[src/rtl/ami_wsplit.sv]
// rtl/ami_wsplit.sv - AXI write engine splitting one command into boundary-safe INCR bursts
module ami_wsplit #(
  parameter int AXI_DW   = 128,
  parameter int AXI_AW   = 32,
  parameter int AXI_IW   = 8,
  parameter int AXI_LW   = 8,
  parameter int CMD_LW   = 16,
  parameter int MAX_BLEN = 16,
  parameter int AMI_OD   = 4,
  parameter int BOUNDARY = 4096
) (
  input  logic                ACLK,
  input  logic                ARESETn,
  input  logic [AXI_IW-1:0]   cmd_id,
  input  logic [AXI_AW-1:0]   cmd_addr,
  input  logic [CMD_LW-1:0]   cmd_beats,
  input  logic                cmd_valid,
  output logic                cmd_ready,
  input  logic [AXI_DW-1:0]   usr_wdata,
  input  logic [AXI_DW/8-1:0] usr_wstrb,
  input  logic                usr_wvalid,
  output logic                usr_wready,
  output logic [1:0]          done_resp,
  output logic                done_valid,
  input  logic                done_ready,
  output logic                busy,
  output logic [AXI_IW-1:0]   AWID,
  output logic [AXI_AW-1:0]   AWADDR,
  output logic [AXI_LW-1:0]   AWLEN,
  output logic [2:0]          AWSIZE,
  output logic [1:0]          AWBURST,
  output logic                AWVALID,
  input  logic                AWREADY,
  output logic [AXI_DW-1:0]   WDATA,
  output logic [AXI_DW/8-1:0] WSTRB,
  output logic                WLAST,
  output logic                WVALID,
  input  logic                WREADY,
  input  logic [AXI_IW-1:0]   BID,
  input  logic [1:0]          BRESP,
  input  logic                BVALID,
  output logic                BREADY
);
  localparam int BYTES = AXI_DW / 8;
  localparam int SZ    = $clog2(BYTES);
  localparam int XW    = ((CMD_LW > AXI_AW) ? CMD_LW : AXI_AW) + AXI_LW + 2;
  localparam int OW    = $clog2(AMI_OD + 1);
  localparam int PW    = (AMI_OD > 1) ? $clog2(AMI_OD) : 1;
  localparam int BLW   = AXI_LW + 1;

  typedef enum logic [1:0] {IDLE, ISSUE, DRAIN, DONE} state_t;

  state_t            state_q, state_d;
  logic              run_q;
  logic [AXI_AW-1:0] addr_q;
  logic [CMD_LW-1:0] rem_q;
  logic [BLW-1:0]    len_q;
  logic              len_vld_q;
  logic [1:0]        worst_q;
  logic [OW-1:0]     ost_q;
  logic [BLW-1:0]    len_mem [AMI_OD];
  logic [PW-1:0]     wr_ptr, rd_ptr;
  logic [OW-1:0]     fcnt;
  logic [AXI_LW-1:0] beat_q;

  logic cmd_hs, aw_hs, w_hs, b_hs, aw_load, fifo_ne, fifo_full;
  logic [1:0]     bresp_sev;
  logic [BLW-1:0] head_len;
  logic [XW-1:0]  rem_x, bnd_x, max_x, len_x;
  logic           unused_bid;

  assign unused_bid = ^BID;
  assign AWSIZE     = 3'(SZ);
  assign AWBURST    = 2'b01;

  assign fifo_ne    = (fcnt != '0);
  assign fifo_full  = (fcnt == OW'(AMI_OD));
  assign head_len   = len_mem[rd_ptr];
  assign WVALID     = usr_wvalid & fifo_ne;
  assign usr_wready = WREADY & fifo_ne;
  assign WDATA      = usr_wdata;
  assign WSTRB      = usr_wstrb;
  assign WLAST      = fifo_ne & ({1'b0, beat_q} == head_len - BLW'(1));

  assign cmd_hs    = cmd_valid & cmd_ready;
  assign aw_hs     = AWVALID & AWREADY;
  assign w_hs      = WVALID & WREADY;
  assign b_hs      = BVALID & BREADY;
  assign bresp_sev = (BRESP == 2'b01) ? 2'b00 : BRESP;

  // Next burst length, evaluated wide so the boundary room never wraps
  always_comb begin
    rem_x = XW'(rem_q);
    max_x = XW'(MAX_BLEN);
    bnd_x = (XW'(BOUNDARY) - (XW'(addr_q) & XW'(BOUNDARY - 1))) >> SZ;
    len_x = rem_x;
    if (max_x < len_x) len_x = max_x;
    if (bnd_x < len_x) len_x = bnd_x;
  end

  assign aw_load = (state_q == ISSUE) & ~AWVALID & len_vld_q & (rem_q != '0) &
                   (ost_q < OW'(AMI_OD)) & ~fifo_full;

  always_ff @(posedge ACLK or negedge ARESETn) begin
    if (!ARESETn) state_q <= IDLE;
    else          state_q <= state_d;
  end

  always_comb begin
    state_d = state_q;
    case (state_q)
      IDLE:  if (cmd_hs) state_d = (cmd_beats == '0) ? DONE : ISSUE;
      ISSUE: if (aw_hs && rem_q == CMD_LW'(len_q)) state_d = DRAIN;
      DRAIN: if (rem_q == '0 && ost_q == '0 && !fifo_ne && !b_hs && !w_hs) state_d = DONE;
      DONE:  if (done_ready) state_d = IDLE;
      default: state_d = IDLE;
    endcase
  end

  always_comb begin
    cmd_ready  = (state_q == IDLE) & run_q;
    busy       = (state_q != IDLE);
    BREADY     = (state_q == ISSUE) | (state_q == DRAIN);
    done_valid = (state_q == DONE);
    done_resp  = (state_q == DONE) ? worst_q : 2'b00;
  end

  // The length is re-registered after every address change, giving AW a clean pipeline stage
  always_ff @(posedge ACLK or negedge ARESETn) begin
    if (!ARESETn) begin
      run_q     <= 1'b0;
      AWID      <= '0;
      AWADDR    <= '0;
      AWLEN     <= '0;
      AWVALID   <= 1'b0;
      addr_q    <= '0;
      rem_q     <= '0;
      len_q     <= '0;
      len_vld_q <= 1'b0;
    end else begin
      run_q <= 1'b1;
      len_q <= BLW'(len_x);
      if (cmd_hs) begin
        AWID      <= cmd_id;
        addr_q    <= cmd_addr & ~AXI_AW'(BYTES - 1);
        rem_q     <= cmd_beats;
        len_vld_q <= 1'b0;
      end else if (aw_hs) begin
        addr_q    <= addr_q + (AXI_AW'(len_q) << SZ);
        rem_q     <= rem_q - CMD_LW'(len_q);
        AWVALID   <= 1'b0;
        len_vld_q <= 1'b0;
      end else if (aw_load) begin
        AWVALID <= 1'b1;
        AWADDR  <= addr_q;
        AWLEN   <= AXI_LW'(len_q - BLW'(1));
      end else begin
        len_vld_q <= 1'b1;
      end
    end
  end

  always_ff @(posedge ACLK or negedge ARESETn) begin
    if (!ARESETn) begin
      ost_q   <= '0;
      worst_q <= 2'b00;
    end else begin
      case ({aw_hs, b_hs})
        2'b10:   ost_q <= ost_q + OW'(1);
        2'b01:   ost_q <= ost_q - OW'(1);
        default: ost_q <= ost_q;
      endcase
      if (cmd_hs) worst_q <= 2'b00;
      else if (b_hs && bresp_sev > worst_q) worst_q <= bresp_sev;
    end
  end

  // Length FIFO: one entry per accepted AW, popped by the WLAST beat
  always_ff @(posedge ACLK or negedge ARESETn) begin
    if (!ARESETn) begin
      for (int i = 0; i < AMI_OD; i++) len_mem[i] <= '0;
      wr_ptr <= '0;
      rd_ptr <= '0;
      fcnt   <= '0;
      beat_q <= '0;
    end else begin
      if (aw_hs) begin
        len_mem[wr_ptr] <= len_q;
        wr_ptr <= (wr_ptr == PW'(AMI_OD - 1)) ? '0 : wr_ptr + PW'(1);
      end
      if (w_hs && WLAST) rd_ptr <= (rd_ptr == PW'(AMI_OD - 1)) ? '0 : rd_ptr + PW'(1);
      case ({aw_hs, w_hs && WLAST})
        2'b10:   fcnt <= fcnt + OW'(1);
        2'b01:   fcnt <= fcnt - OW'(1);
        default: fcnt <= fcnt;
      endcase
      if (w_hs) beat_q <= WLAST ? '0 : beat_q + AXI_LW'(1);
    end
  end
endmodule

[config.mk]
export PLATFORM = ihp-sg13g2
export DESIGN_NAME = ami_wsplit
export DESIGN_NICKNAME = d
export VERILOG_FILES = /design/src/rtl/ami_wsplit.sv
export SDC_FILE = /design/constraint.sdc
export NUM_CORES = 1
export LEC_CHECK = 0
export BUFFER_PORTS_ARGS = -buffer_cell sg13g2_buf_2
export CAP_MARGIN = 30
export CORE_MARGIN = 25
export CORE_UTILIZATION = 35
export DETAILED_ROUTE_END_ITERATION = 10
export HOLD_SLACK_MARGIN = 0.15
export SYNTH_ARGS = -nofsm -noshare
export SYNTH_HDL_FRONTEND = slang
export SYNTH_SLANG_ARGS = --single-unit
[constraint.sdc]
create_clock -name ACLK -period 2.4 [get_ports ACLK]
set_input_delay 0 -clock ACLK [delete_from_list [all_inputs] [get_ports ACLK]]
set_output_delay 0 -clock ACLK [all_outputs]
set_load 0.02 [all_outputs]
[ihp-sg13g2_excerpts/config.mk]
# From ihp-sg13g2/config.mk (excerpt)
# The design's config.mk overrides what is set with ?=.
export DONT_USE_CELLS += \
sg13g2_lgcp_1 \
sg13g2_sighold \
sg13g2_slgcp_1 \
sg13g2_dfrbp_2
export IO_PLACER_V ?= Metal2
export IO_PLACER_H ?= Metal3
export CORE_MARGIN ?= 17.5
export PLACE_DENSITY ?= 0.65
export MIN_ROUTING_LAYER    ?= Metal2
export MAX_ROUTING_LAYER    ?= Metal5
[ihp-sg13g2_excerpts/tech.lef]
# From ihp-sg13g2/lef/sg13g2_tech.lef (excerpt)
LAYER Metal2
  TYPE ROUTING ;
  DIRECTION VERTICAL ;
  PITCH 0.48 ;
  WIDTH 0.20 ;
END Metal2
LAYER Metal3
  TYPE ROUTING ;
  DIRECTION HORIZONTAL ;
  PITCH 0.42 ;
  WIDTH 0.20 ;
END Metal3
LAYER Metal4
  TYPE ROUTING ;
  DIRECTION VERTICAL ;
  PITCH 0.48 ;
  WIDTH 0.20 ;
END Metal4
LAYER Metal5
  TYPE ROUTING ;
  DIRECTION HORIZONTAL ;
  PITCH 0.42 ;
  WIDTH 0.20 ;
END Metal5
# From ihp-sg13g2/lef/sg13g2_stdcell.lef (excerpt)
SITE CoreSite
  CLASS CORE ;
  SIZE 0.48 BY 3.78 ;
END CoreSite
[ihp-sg13g2_excerpts/setRC.tcl]
# From ihp-sg13g2/setRC.tcl (excerpt)
# Resistance in kohm and capacitance in pF, per um of wire. Final timing uses extracted values instead.
set_layer_rc -layer Metal2 -resistance 2.53519E-03 -capacitance 1.69121E-04
set_layer_rc -layer Metal3 -resistance 1.54329E-03 -capacitance 1.82832E-04
set_layer_rc -layer Metal4 -resistance 6.31424E-04 -capacitance 1.66454E-04
set_layer_rc -layer Metal5 -resistance 6.84051E-04 -capacitance 8.57431E-05
set_wire_rc -signal -resistance 2.07259E-03 -capacitance 1.73072E-04
set_wire_rc -clock -resistance 2.48603E-03 -capacitance 1.44812E-04
[ihp-sg13g2_excerpts/cells.lib]
/* An excerpt, not the whole library; the values are those that the flow read. Cells: for some kinds
   of gate, the type with the most total area after synthesis (run 1). It also covers part of the
   worst setup path after layout (run 1). Some of that path's arcs have their delay table, with only
   the index points near the path's slews and loads. Further tables are examples, with their first
   few index points only. Everything else is left out. */
/* ihp-sg13g2/lib/sg13g2_stdcell_typ_1p20V_25C.lib */
library (sg13g2_stdcell_typ_1p20V_25C) {
  delay_model : table_lookup;
  capacitive_load_unit (1,pf);
  leakage_power_unit : "1pW";
  time_unit : "1ns";
  voltage_unit : "1V";
  nom_temperature : 25;
  nom_voltage : 1.2;
  operating_conditions (sg13g2_stdcell_typ_1p20V_25C) {
    process : 1;
    temperature : 25;
    voltage : 1.2;
  }
  power_lut_template (POWER_7x7ds1) {
    variable_1 : input_transition_time;
    variable_2 : total_output_net_capacitance;
  }
  lu_table_template (TIMING_DELAY_7x7ds1) {
    variable_1 : input_net_transition;
    variable_2 : total_output_net_capacitance;
  }
  power_lut_template (passive_POWER_7x1ds1) {
    variable_1 : input_transition_time;
  }
  cell (sg13g2_buf_1) {
    area : 7.2576;
    cell_leakage_power : 110.317;
    pin (X) {
      direction : "output";
      function : "A";
      max_capacitance : 0.3;
      timing () {
        related_pin : "A";
        timing_sense : positive_unate;
        timing_type : combinational;
        cell_rise (TIMING_DELAY_7x7ds1) {
          index_1 ("0.174, 0.3294, 0.6408");
          index_2 ("0.0234, 0.039");
          values ( \
            "0.170779, 0.214343", \
            "0.202704, 0.246186", \
            "0.249008, 0.292117" \
          );
        }
      }
      internal_power () {
        related_pin : "A";
        rise_power (POWER_7x7ds1) {
          index_1 ("0.0186, 0.0966");
          index_2 ("0.001, 0.0234");
          values ( \
            "0.00571442, 0.00612442", \
            "0.00544305, 0.00577911" \
          );
        }
      }
    }
    pin (A) {
      direction : "input";
      capacitance : 0.00226339;
    }
  }
  cell (sg13g2_dfrbpq_1) {
    area : 48.9888;
    cell_leakage_power : 510.516;
    pin (Q) {
      direction : "output";
      function : "IQ";
      max_capacitance : 0.3;
      timing () {
        related_pin : "CLK";
        timing_sense : non_unate;
        timing_type : rising_edge;
        cell_rise (TIMING_DELAY_7x7ds1) {
          index_1 ("0.0186, 0.0966, 0.174");
          index_2 ("0.0648, 0.108");
          values ( \
            "0.336742, 0.456284", \
            "0.374646, 0.494267", \
            "0.400172, 0.519756" \
          );
        }
      }
    }
    pin (CLK) {
      direction : "input";
      capacitance : 0.00276968;
      internal_power () {
        rise_power (passive_POWER_7x1ds1) {
          index_1 ("0.0186, 0.0966, 0.174");
          values ( \
            "0.0110468, 0.0106605, 0.0106869" \
          );
        }
      }
    }
    pin (D) {
      direction : "input";
      capacitance : 0.00141962;
    }
    pin (RESET_B) {
      direction : "input";
      capacitance : 0.00508666;
    }
    ff (IQ,IQN) {
      clear : "RESET_B'";
      clocked_on : "CLK";
      next_state : "D";
    }
  }
  cell (sg13g2_mux2_1) {
    area : 18.144;
    cell_leakage_power : 246.339;
    pin (X) {
      direction : "output";
      function : "(!S*A0)+(S*A1)";
      max_capacitance : 0.3;
      timing () {
        related_pin : "A0";
        timing_sense : positive_unate;
        timing_type : combinational;
        cell_fall (TIMING_DELAY_7x7ds1) {
          index_1 ("0.0186, 0.0966, 0.174");
          index_2 ("0.001, 0.0234");
          values ( \
            "0.0971854, 0.171616", \
            "0.128783, 0.204304", \
            "0.152721, 0.23051" \
          );
        }
      }
    }
    pin (A0) {
      direction : "input";
      capacitance : 0.00278055;
    }
    pin (A1) {
      direction : "input";
      capacitance : 0.00288461;
    }
    pin (S) {
      direction : "input";
      capacitance : 0.00505031;
    }
  }
  cell (sg13g2_nor4_2) {
    area : 21.7728;
    pin (Y) {
      direction : "output";
      function : "!(A+B+C+D)";
      max_capacitance : 0.6;
      timing () {
        related_pin : "D";
        timing_sense : negative_unate;
        timing_type : combinational;
        cell_rise (TIMING_DELAY_7x7ds1) {
          index_1 ("0.0186, 0.0966");
          index_2 ("0.001, 0.0468, 0.078");
          values ( \
            "0.0622659, 0.339914, 0.524625", \
            "0.0865372, 0.365531, 0.550956" \
          );
        }
      }
    }
    pin (A) {
      direction : "input";
      capacitance : 0.00575888;
    }
    pin (B) {
      direction : "input";
      capacitance : 0.00571716;
    }
    pin (C) {
      direction : "input";
      capacitance : 0.00567206;
    }
    pin (D) {
      direction : "input";
      capacitance : 0.00553397;
    }
  }
  cell (sg13g2_o21ai_1) {
    area : 9.072;
    cell_leakage_power : 126.64;
    pin (Y) {
      direction : "output";
      function : "!((A1+A2)*B1)";
      max_capacitance : 0.3;
    }
    pin (A1) {
      direction : "input";
      capacitance : 0.00337155;
    }
    pin (A2) {
      direction : "input";
      capacitance : 0.0033406;
    }
    pin (B1) {
      direction : "input";
      capacitance : 0.00320963;
    }
  }
  cell (sg13g2_xor2_1) {
    area : 14.5152;
    pin (X) {
      direction : "output";
      function : "(A^B)";
      max_capacitance : 0.3;
      timing () {
        related_pin : "A";
        timing_sense : non_unate;
        timing_type : combinational;
        cell_fall (TIMING_DELAY_7x7ds1) {
          index_1 ("0.0966, 0.174, 0.3294, 0.6408");
          index_2 ("0.001, 0.0234");
          values ( \
            "0.0733045, 0.176361", \
            "0.0923282, 0.208669", \
            "0.118799, 0.262004", \
            "0.154681, 0.345618" \
          );
        }
      }
    }
    pin (A) {
      direction : "input";
      capacitance : 0.00574527;
    }
    pin (B) {
      direction : "input";
      capacitance : 0.00513561;
    }
  }
}
==> Use of the excerpt's cells after synthesis (run 1) <==
{ "synth_cell_usage": {"columns": ["cell", "count", "total_area_um2"], "rows": [
  ["dfrbpq_1", 136, 6662.5],
  ["buf_1", 188, 1364.4],
  ["mux2_1", 60, 1088.6],
  ["o21ai_1", 67, 607.8],
  ["xor2_1", 35, 508.0],
  ["nor4_2", 3, 65.3],
  ["types not in the excerpt (32)", 350, 3624.9],
  ["total", 839, 13921.7]
]} }

==> Slew, load and delay along the final worst setup path (run 1) <==
With extracted wires. A load is pins plus wire; the timer also models wire resistance, so a delay can differ from the table's value at that load.
{ "layout_path_start": {"path_kind": "register to output", "launch_clock_arrival_ns": 0.3615} }
{ "layout_path_arcs": {"columns": ["cell", "arc", "edges", "input_wire_delay_ns", "in_slew_ns", "fanout", "output_load_pF", "cell_delay_ns", "out_arrival_ns"], "rows": [
  ["dfrbpq_1", "CLK to Q", "rise to rise", 0.0000, 0.0239, 7, 0.0720, 0.3589, 0.7204],
  ["mux4_1", "S0 to X", "rise to fall", 0.0005, 0.2945, 4, 0.0184, 0.3510, 1.0719],
  ["nor4_1", "A to Y", "fall to rise", 0.0002, 0.0919, 2, 0.0104, 0.2512, 1.3232],
  ["xor2_1", "A to X", "rise to fall", 0.0001, 0.2273, 1, 0.0038, 0.1169, 1.4402],
  ["mux2_1", "A0 to X", "fall to fall", 0.0000, 0.0666, 1, 0.0062, 0.1340, 1.5743],
  ["nor4_2", "D to Y", "fall to rise", 0.0000, 0.0434, 6, 0.0326, 0.2614, 1.8357],
  ["buf_1", "A to X", "rise to rise", 0.0004, 0.3212, 7, 0.0327, 0.2268, 2.0630],
  ["buf_2", "A to X", "rise to rise", 0.0003, 0.1403, 1, 0.0256, 0.1455, 2.2088]
]} }
{ "layout_capture": {"arrival_time_ns": 2.2093, "t_required_ns": 2.4000, "slack_ns": 0.1907} }

==> impl_metrics.tcl, run 1 <==
set metrics [dict create \
    max-cap-violations 0 \
    die_h_um 249 \
    power_frac_comb_pct 24.0 \
    slew_viol_final 0 \
    cp_max_fo 7 \
    syn_inst 839 \
    num_antenna_cells 0 \
    fp.dieW_um 249 \
    io_pins 425 \
    max-vdd-ir-drop_uv 7760 \
    drt_first_pass_iters 5 \
    netlist_area_um2 13900 \
    setup_tns_ns 0 \
    overflow 0 \
    drive_gt1_share_pct 16.3 \
    cts_buffer_depth 3 \
    worst_path_largest_cell_delay_ns 0.36 \
    clk_pin_slew_worst_paths_ns 0.03 \
    io_buffers 115 \
    synth_common_cells "buf_1 (188), dfrbpq_1 (136), nand2_1 (74)" \
    fill_cells 2074 \
    synth.area.top_cells "dfrbpq_1 (48%), buf_1 (9.8%), mux2_1 (7.8%), o21ai_1 (4.4%), xnor2_1 (4.2%)" \
    p_clk_share_pct 29.3 \
    p_per_area_nw_per_um2 499 \
    yosysUniqueCellTypes 38 \
    synth_seq_cells 136 \
    status "finished, violations left" \
    hold_path_class "primary input to register" \
    stdcell_count 1112 \
    power.internal_mw 7.21 \
    nNetsFinal 1324 \
    initial_utilization_pct 35.6 \
    insertion_delay_ns 0.37 \
    cts-root-buf "buf_8" \
    yosysTopAreaCellShare_pct 47.9 \
    synth_area_per_cell_um2 16.6 \
    skew_ns 0.0129 \
    crit_path_start_kind "register" \
    fmax_mhz 453 \
    core_area_um2 39100 \
    cts_buffers 49 \
    synth_most_common_cell "buf_1" \
    relSlewSlack_pct 71.0 \
    swShare_pct 24.9 \
    vias_per_cell 6.02 \
    grt_max_degree 17 \
    cp.required_ns 2.40 \
    first_global_vias 6589 \
    violations "max-fanout violations" \
    die_area_um2 62200 \
    holdWs_ns 0.180 \
    yosysTopAreaCell "dfrbpq_1" \
    drtIter0Drc 510 \
    finalHoldViolCount 0 \
    drv_fanout 1 \
    place_inst 818 \
    grt_usage_pct 7.50 \
    gp_congestion 0.520 \
    fin_crit_sh_pct 92.1 \
    drc 0 \
    detail_route.wl_per_cell_um 37.8 \
    taps 0 \
    tightest_slew_ns 0.728 \
    cts.sinks 136 \
    cts_tree "done" \
    pwr-share-seq_pct 46.8 \
    setup_viol 0 \
    syn_to_final_growth_pct 38.1 \
    cts_max_level 5 \
    crit_type "register to output pin" \
    drtAntennaViolNets 0 \
    grt_pass1_wl_um 52000 \
    antenna_found_initial 0 \
    cpMaxStageDelayCell "dfrbpq_1" \
    yosys_most_used_dff "dfrbpq_1" \
    rsz0062_at_grt "no" \
    leakage_nw 1440 \
    post-dp-hpwl_um 21200 \
    switchingPower_mw 2.39 \
    ys_seq_area_share_pct 47.9 \
    drt_wl_total_um 42100 \
    post-route-min-period_ns 2.21 \
    critPathCaptureType "output pin" \
    worstPathCellList "mux4_1 -> nor4_1 -> xor2_1 -> mux2_1 -> nor4_2 -> buf_1 -> buf_2" \
    arrival_ns 2.21 \
    route.vias.total 6696 \
    row_count 52 \
    ys_warn_count 1 \
]
==> cell families (layout without fill, tap and decap cells) <==
kind of cell | after synthesis | count (layout) | synth area share [%]
XOR/XNOR | 75 | 75 | 7.82
buffers and inverters | 226 | 491 | 12.7
AND/OR/NAND/NOR | 233 | 233 | 15.1
multiplexers | 66 | 66 | 9.33
flip-flops | 136 | 136 | 47.9
other | 2 | 10 | 0.104
AO/OA/AOI/OAI | 101 | 101 | 7.02
==> repair_timing <==
action / in CTS / in global routing
endpoints found under the hold margin: 246 / 75
setup endpoints to repair: 0 / 2
gates resized for setup: 0 / 0
hold buffers: 176 / 58
setup buffers: 0 / 3
==> layout make-up <==
type                       instances  area (um2)  area share, %
timing repair buffer             413        5360           27.9
tie                               10        72.6          0.377
inverter                          21         114          0.595
clock inverter                     8        43.5          0.226
clock buffer                      49        1500           7.82
sequential                       136        6660           34.7
multi-input combinational        475        5470           28.5
==> flip-flops by register name, summed over array words and instances (netlist names) <==
name / flops
AWADDR: 28
addr_q: 28
len_mem: 20
rem_q: 16
AWID: 8
beat_q: 8
AWLEN: 6
len_q: 5
fcnt: 3
ost_q: 3
rd_ptr: 2
state_q: 2
worst_q: 2
wr_ptr: 2
AWVALID: 1
len_vld_q: 1
run_q: 1
==> critical path, delay by kind of cell, from the launching register on <==
family                    cells  cell delay (ns)
buffers and inverters         2             0.38
muxes                         2             0.48
and+or+nand+nor               2             0.51
xor gates and xnor gates      1             0.12
DFF                           1             0.36
==> power groups by stage <==
stage               Sequential (mW)  Clock, mW  Combinational (mW)
detailed placement             4.51          0                1.82
finish                         4.49       2.81                2.30
floorplan                      4.40          0                1.53
global placement               4.49          0                1.79
global route                   4.57       2.96                2.49
CTS                            4.49       2.83                2.15
==> final timing paths <==
kind | start | to | slack (ns) | cells after the start
setup reg to reg | len_q[1]$_DFF_PN0_ | rem_q[14]$_DFFE_PN0P_ | 0.29 | 11
hold reg to reg | beat_q[7]$_DFFE_PN0P_ | beat_q[7]$_DFFE_PN0P_ | 0.28 | 1
max in group asynchronous | ARESETn | AWADDR[17]$_DFFE_PN0P_ | 1.32 | 5
min in group asynchronous | ARESETn | ost_q[1]$_DFFE_PN0P_ | 0.44 | 3
hold / removal | cmd_addr[24] | addr_q[24]$_DFFE_PN0P_ | 0.18 | 4
setup / recovery | rd_ptr[0]$_DFFE_PN0P_ | WLAST | 0.19 | 7
==> through the flow <==
stage	cell area (um2)	utilization [%]	setup WS (ns)	power (mW)
global route	19200	49.2	0.0421	10.0
CTS	18300	46.7	0.133	9.47
floorplan	14000	-	0.695	5.93
global placement	13800	35.4	0.403	6.29
detailed placement	13800	35.4	0.352	6.33
finish	19200	49.2	0.191	9.60
==> metal layers <==
| layer | up-vias | share of wire, % | track usage, % | wire [um] |
|---|---|---|---|---|
| Metal1 | 3307 | - | - | - |
| Metal2 | 3161 | 53 | 18.0 | 22400 |
| Metal3 | 222 | 42 | 11.9 | 17600 |
| Metal4 | 6 | 4.9 | 0.817 | 2050 |
| Metal5 | - | 0.031 | 0 | 13 |
==> layout by cell type (no fill, tap or decap), types with 2 or more instances in the layout <==
cell type and n:
nand2b_1 11, nor2_1 29, nand3b_1 4, buf_16 16
mux4_1 5, xor2_1 35, or3_1 3, xnor2_1 40
tielo 7, a221oi_1 6, buf_8 34, nand3_1 24
mux2_1 60, nor4_2 3, dlygate4sd3_1 234, tiehi 3
nand2_1 74, nor3_1 15, nor2b_1 14, a21oi_1 17
and2_1 18, dfrbpq_1 136, nor3_2 3, inv_1 29
a22oi_1 6, a21o_1 5, nand4_1 13, and4_1 2
o21ai_1 67, and3_1 3, nor4_1 9, buf_1 57
buf_2 121, or4_1 4
No activity file was read; power rests on OpenSTA's default activity.
==> run 2, diff against run 1 <==
==> constraint.sdc (replaced) <==
create_clock -name ACLK -period 2.4 [get_ports ACLK]
set_input_delay 0.12 -clock ACLK [delete_from_list [all_inputs] [get_ports ACLK]]
set_output_delay 0.12 -clock ACLK [all_outputs]
set_load 0.02 [all_outputs]
==> impl_metrics.tcl, run 2 (synthesized netlist as in run 1, its figures left out) <==
set metrics [dict create \
    status "finished, violations left" \
    violations "max-fanout violations" \
    grt_pass1_wl_um 42500 \
    metal4WireLength_um 1020 \
    nNetsFinal 1155 \
    io_buffers 115 \
    cts_buffers 49 \
    fill_cells 2299 \
    overflow 0 \
    antenna_found_initial 0 \
    post-dp-hpwl_um 21200 \
    slew_viol_final 0 \
    drc 0 \
    grt_usage_pct 5.99 \
    grt_max_degree 17 \
    detail_route.wl_per_cell_um 30.1 \
    cts_max_level 5 \
    wl_metal3_um 12500 \
    tightest_slew_ns 0.514 \
    first_global_vias 6081 \
    setup_tns_ns 0 \
    cts.sinks 136 \
    largestRegisters "AWADDR: 28 flops, addr_q: 28 flops, len_mem: 20 flops" \
    final_cell_mix "dfrbpq_1 (135), buf_2 (120), nand2_1 (74)" \
    drive_gt1_share_pct 19.2 \
    core_area_um2 39100 \
    post-place-ws_ns 0.367 \
    fmax_mhz 447 \
    drtAntennaViolNets 0 \
    rsz0062_at_grt "no" \
    relSlewSlack_pct 79.5 \
    drv_fanout 1 \
    top_layer "Metal4" \
    drt_first_pass_iters 4 \
    io_pins 425 \
    initial_utilization_pct 35.6 \
    multi_input_area_um2 5470 \
    clk_pin_slew_worst_paths_ns 0.02 \
    cts-root-buf "buf_8" \
    drt_wl_total_um 28400 \
    cts_buffer_depth 3 \
    hold_path_class "primary input to register" \
    fp.dieW_um 249 \
    final_common_cell "dfrbpq_1" \
    arrival_ns 2.12 \
    gp_congestion 0.518 \
    max-vdd-ir-drop_uv 10100 \
    vias_per_cell 6.08 \
    max-cap-violations 0 \
    fin_util_pct 42.2 \
    insertion_delay_ns 0.37 \
    critPathCaptureType "output pin" \
    die_h_um 249 \
    p_per_area_nw_per_um2 559 \
    taps 0 \
    leakage_nw 1540 \
    crit_type "register to output pin" \
    wirelength_metal2_um 14800 \
    skew_ns 0.0131 \
    drtIter0Drc 309 \
    cp_max_fo 7 \
    finalHoldViolCount 0 \
    seqCellArea_um2 6660 \
    die_area_um2 62200 \
    cp.required_ns 2.28 \
    fin_crit_sh_pct 93.1 \
    num_antenna_cells 0 \
    crit_path_start_kind "register" \
    syn_to_final_growth_pct 18.5 \
    ff2ff_setup_slack_ns 0.33 \
    row_count 52 \
    route.vias.total 5734 \
    setup_viol 0 \
    post-route-min-period_ns 2.24 \
    cts_tree "done" \
    fin_ws_ns 0.165 \
]
[run 2: cell types whose count changed in the layout (fill, tap and decap cells not counted), sizes merged]
cell         change
dlygate4sd3    -166
buf              -3
[run 2: where the power goes]
group | internal (mW) | switching (mW) | total, mW
combinational | 0.984 | 0.943 | 1.93
sequential | 4.05 | 0.434 | 4.48
clock | 1.98 | 0.832 | 2.82
total | 7.02 | 2.21 | 9.23
[run 2: worst paths after layout]
check / startpoint / end / cells past startpoint
max in group asynchronous: ARESETn / len_mem[21]$_DFFE_PN0P_ / 5
min in group asynchronous: ARESETn / ost_q[1]$_DFFE_PN0P_ / 2
setup / recovery: rd_ptr[0]$_DFFE_PN0P_ / WLAST / 7
hold reg to reg: AWLEN[2]$_DFFE_PN0P_ / AWLEN[2]$_DFFE_PN0P_ / 2
setup reg to reg: AWVALID$_DFFE_PN0P_ / state_q[1]$_DFFE_PN0P_ / 9
hold / removal: usr_wvalid / beat_q[0]$_DFFE_PN0P_ / 5
[run 2: final cells by class]
class                   count  area share, %
flip-flops and latches    136           40.4
clock inverters             8          0.264
clock buffers              49           9.12
inverters                  21          0.693
repair buffers            244           15.9
tie cells                  10          0.440
multi-input cells         475           33.2
[run 2: timing repair]
item / CTS / global route
endpoints found under the hold margin: 69 / 0
setup buffers: 0 / 0
resized for setup: 0 / 1
endpoints found under the setup margin: 0 / 1
hold buffers: 68 / 0
[run 2: worst max-delay path, stage by stage (launching register included)]
cell and delay (ns):
dfrbpq_2 0.28, mux4_1 0.34, nor4_1 0.23, xor2_1 0.11, mux2_1 0.14, nor4_2 0.29
buf_1 0.22, buf_2 0.14
[run 2: metal layers]
metal	GRT usage, %	up-vias
Metal5	0	-
Metal4	0.642	0
Metal3	9.80	166
Metal2	14.0	2602
Metal1	-	2966
[run 2: stage by stage]
step | std cells | power [mW] | instance area (um2) | hold WS (ns)
after floorplan | 847 | 5.93 | 14000 | 0.216
after global placement | 818 | 6.28 | 13800 | 0.240
after detailed placement | 818 | 6.32 | 13800 | 0.240
after CTS | 943 | 9.29 | 16500 | 0.172
after global routing | 943 | 9.65 | 16500 | 0.217
final | 943 | 9.23 | 16500 | 0.194
==> run 3, diff against run 2 <==
--- a/config.mk
+++ b/config.mk
@@ -7,10 +7,13 @@
 export LEC_CHECK = 0
 export BUFFER_PORTS_ARGS = -buffer_cell sg13g2_buf_2
 export CAP_MARGIN = 30
+export CELL_PAD_IN_SITES_DETAIL_PLACEMENT = 0
+export CELL_PAD_IN_SITES_GLOBAL_PLACEMENT = 2
 export CORE_MARGIN = 25
-export CORE_UTILIZATION = 35
+export CORE_UTILIZATION = 29
 export DETAILED_ROUTE_END_ITERATION = 10
 export HOLD_SLACK_MARGIN = 0.15
+export PLACE_DENSITY_LB_ADDON = 0.1
 export SYNTH_ARGS = -nofsm -noshare
 export SYNTH_HDL_FRONTEND = slang
 export SYNTH_SLANG_ARGS = --single-unit
==> impl_metrics.tcl, run 3 (synthesized netlist as in run 1, its figures left out) <==
set metrics [dict create \
    row_count 57 \
    ff2ff_setup_slack_ns 0.33 \
    slew_viol_final 0 \
    cts_buffers 49 \
    use_metal4_pct 0.415 \
    gr-usage-metal3_pct 9.03 \
    post-route-min-period_ns 2.17 \
    r2r_cells 9 \
    rr_endpoint "len_q[1]$_DFF_PN0_" \
    max-cap-violations 0 \
    cp_max_fo 8 \
    nNetsFinal 1161 \
    drc 0 \
    syn_to_final_growth_pct 18.9 \
    cts.sinks 136 \
    io_pins 425 \
    holdWs_ns 0.186 \
    first_global_vias 6296 \
    initial_utilization_pct 29.6 \
    setup_tns_ns 0 \
    critPathCaptureType "output pin" \
    arrival_ns 2.05 \
    hold_path_class "primary input to register" \
    cts-root-buf "buf_8" \
    route.vias.total 5696 \
    grt_max_degree 17 \
    holdPathEnd "beat_q[0]$_DFFE_PN0P_" \
    detail_route.wl_per_cell_um 32.0 \
    grt_pass1_wl_um 45600 \
    finalHoldViolCount 0 \
    crit_type "register to output pin" \
    whs_path_depth 5 \
    drive_gt1_share_pct 19.6 \
    skew_ns 0.00530 \
    antenna_found_initial 0 \
    drv_fanout 1 \
    fmax_mhz 461 \
    drt_wl_total_um 30300 \
    p_per_area_nw_per_um2 560 \
    power_frac_comb_pct 20.9 \
    tightest_slew_ns 0.515 \
    max-vdd-ir-drop_uv 8850 \
    drt_first_pass_iters 4 \
    status "finished, violations left" \
    drtAntennaViolNets 0 \
    fin_crit_sh_pct 90.5 \
    grt_usage_pct 5.52 \
    cts_max_level 5 \
    post-dp-hpwl_um 23400 \
    p_clk_share_pct 30.5 \
    pwr-share-seq_pct 48.6 \
    drtIter0Drc 251 \
    cts_tree "done" \
    final_common_cell "dfrbpq_1" \
    leakage_nw 2020 \
    vias_per_cell 6.00 \
    worstHoldStart "usr_wvalid" \
    die_area_um2 72400 \
    metal2_usage_pct 13.1 \
    io_buffers 115 \
    r2r_start "rem_q[12]$_DFFE_PN0P_" \
    largestRegisters "AWADDR: 28 flops, addr_q: 28 flops, len_mem: 20 flops" \
    cts_buffer_depth 3 \
    grt.busiest_layer "Metal2" \
    clk_pin_slew_worst_paths_ns 0.03 \
    die_h_um 269 \
    core_area_um2 47100 \
    swShare_pct 24.2 \
    final_cell_mix "dfrbpq_1 (135), buf_2 (120), nand2_1 (74)" \
    gp_congestion 0.527 \
    violations "max-fanout violations" \
    setup_viol 0 \
    taps 0 \
    num_antenna_cells 0 \
    overflow 0 \
    rsz0062_at_grt "no" \
    relSlewSlack_pct 79.5 \
    cp.required_ns 2.28 \
    fp.dieW_um 269 \
    switchingPower_mw 2.24 \
    power.internal_mw 7.02 \
    insertion_delay_ns 0.37 \
    crit_path_start_kind "register" \
]
-- run 3: changes by cell type in the layout (fill, tap and decap cells not counted), sizes merged --
cell         delta
dlygate4sd3     -3
buf             +9
-- run 3: per-layer routing --
layer   up-vias  wire length, um  share of wire (%)
Metal1     2988                -                  -
Metal2     2567            16300                 54
Metal3      141            13500                 45
Metal4        0              476                1.6
Metal5        -                0                  0
-- run 3: metrics by stage --
stage | std cells | cell area (um2) | utilization [%] | power (mW) | setup slack, ns
2_1_floorplan | 847 | 14000 | - | 5.93 | 0.695
5_1_grt | 949 | 16600 | 35.2 | 9.75 | 0.0158
4_1_cts | 943 | 16500 | 35.0 | 9.36 | 0.105
6_report | 949 | 16600 | 35.2 | 9.27 | 0.229
3_3_place_gp | 821 | 13900 | 29.5 | 6.35 | 0.267
3_5_place_dp | 821 | 13900 | 29.5 | 6.38 | 0.156
-- run 3: cell type report --
class / instances / area [um2]
Multi-Input combinational cell: 475 / 5470
Tie cell: 10 / 72.6
Clock buffer: 49 / 1500
Clock inverter: 8 / 43.5
Timing Repair Buffer: 250 / 2680
Fill cell: 2982 / 30500
Sequential cell: 136 / 6660
Inverter: 21 / 114
-- run 3: critical path, stage by stage, from the launching register on --
cell	delay, ns
dfrbpq_2	0.28
mux4_1	0.33
nor4_1	0.24
xor2_1	0.12
mux2_1	0.14
nor4_2	0.25
buf_2	0.20
buf_2	0.13
-- run 3: power groups by stage --
stage | clock [mW] | sequential (mW) | combinational [mW]
CTS | 2.88 | 4.52 | 1.96
finish | 2.82 | 4.51 | 1.94
detailed placement | 0 | 4.54 | 1.85
floorplan | 0 | 4.40 | 1.53
global placement | 0 | 4.52 | 1.82
global route | 3.00 | 4.60 | 2.15
-- run 3: timing repair --
| item | 4_1_cts | 5_1_grt |
|---|---|---|
| hold buffers | 65 | 0 |
| resized for setup | 1 | 1 |
| setup endpoints to repair | 1 | 5 |
| endpoints found under the hold margin | 70 | 0 |
| setup buffers | 0 | 6 |
| pin swaps | 0 | 1 |
-- run 3: worst max-delay path by stage --
stage | from | endpoint | slack, ns | cells after the start
after floorplan | rd_ptr[0]$_DFFE_PN0P_ | fcnt[1]$_DFFE_PN0P_ | 0.69 | 10
after global placement | rem_q[10]$_DFFE_PN0P_ | AWLEN[2]$_DFFE_PN0P_ | 0.27 | 9
after detailed placement | rem_q[10]$_DFFE_PN0P_ | AWLEN[3]$_DFFE_PN0P_ | 0.16 | 9
after CTS | rd_ptr[0]$_DFFE_PN0P_ | WLAST | 0.10 | 7
after global routing | rd_ptr[0]$_DFFE_PN0P_ | WLAST | 0.02 | 7
final | rd_ptr[0]$_DFFE_PN0P_ | WLAST | 0.23 | 7
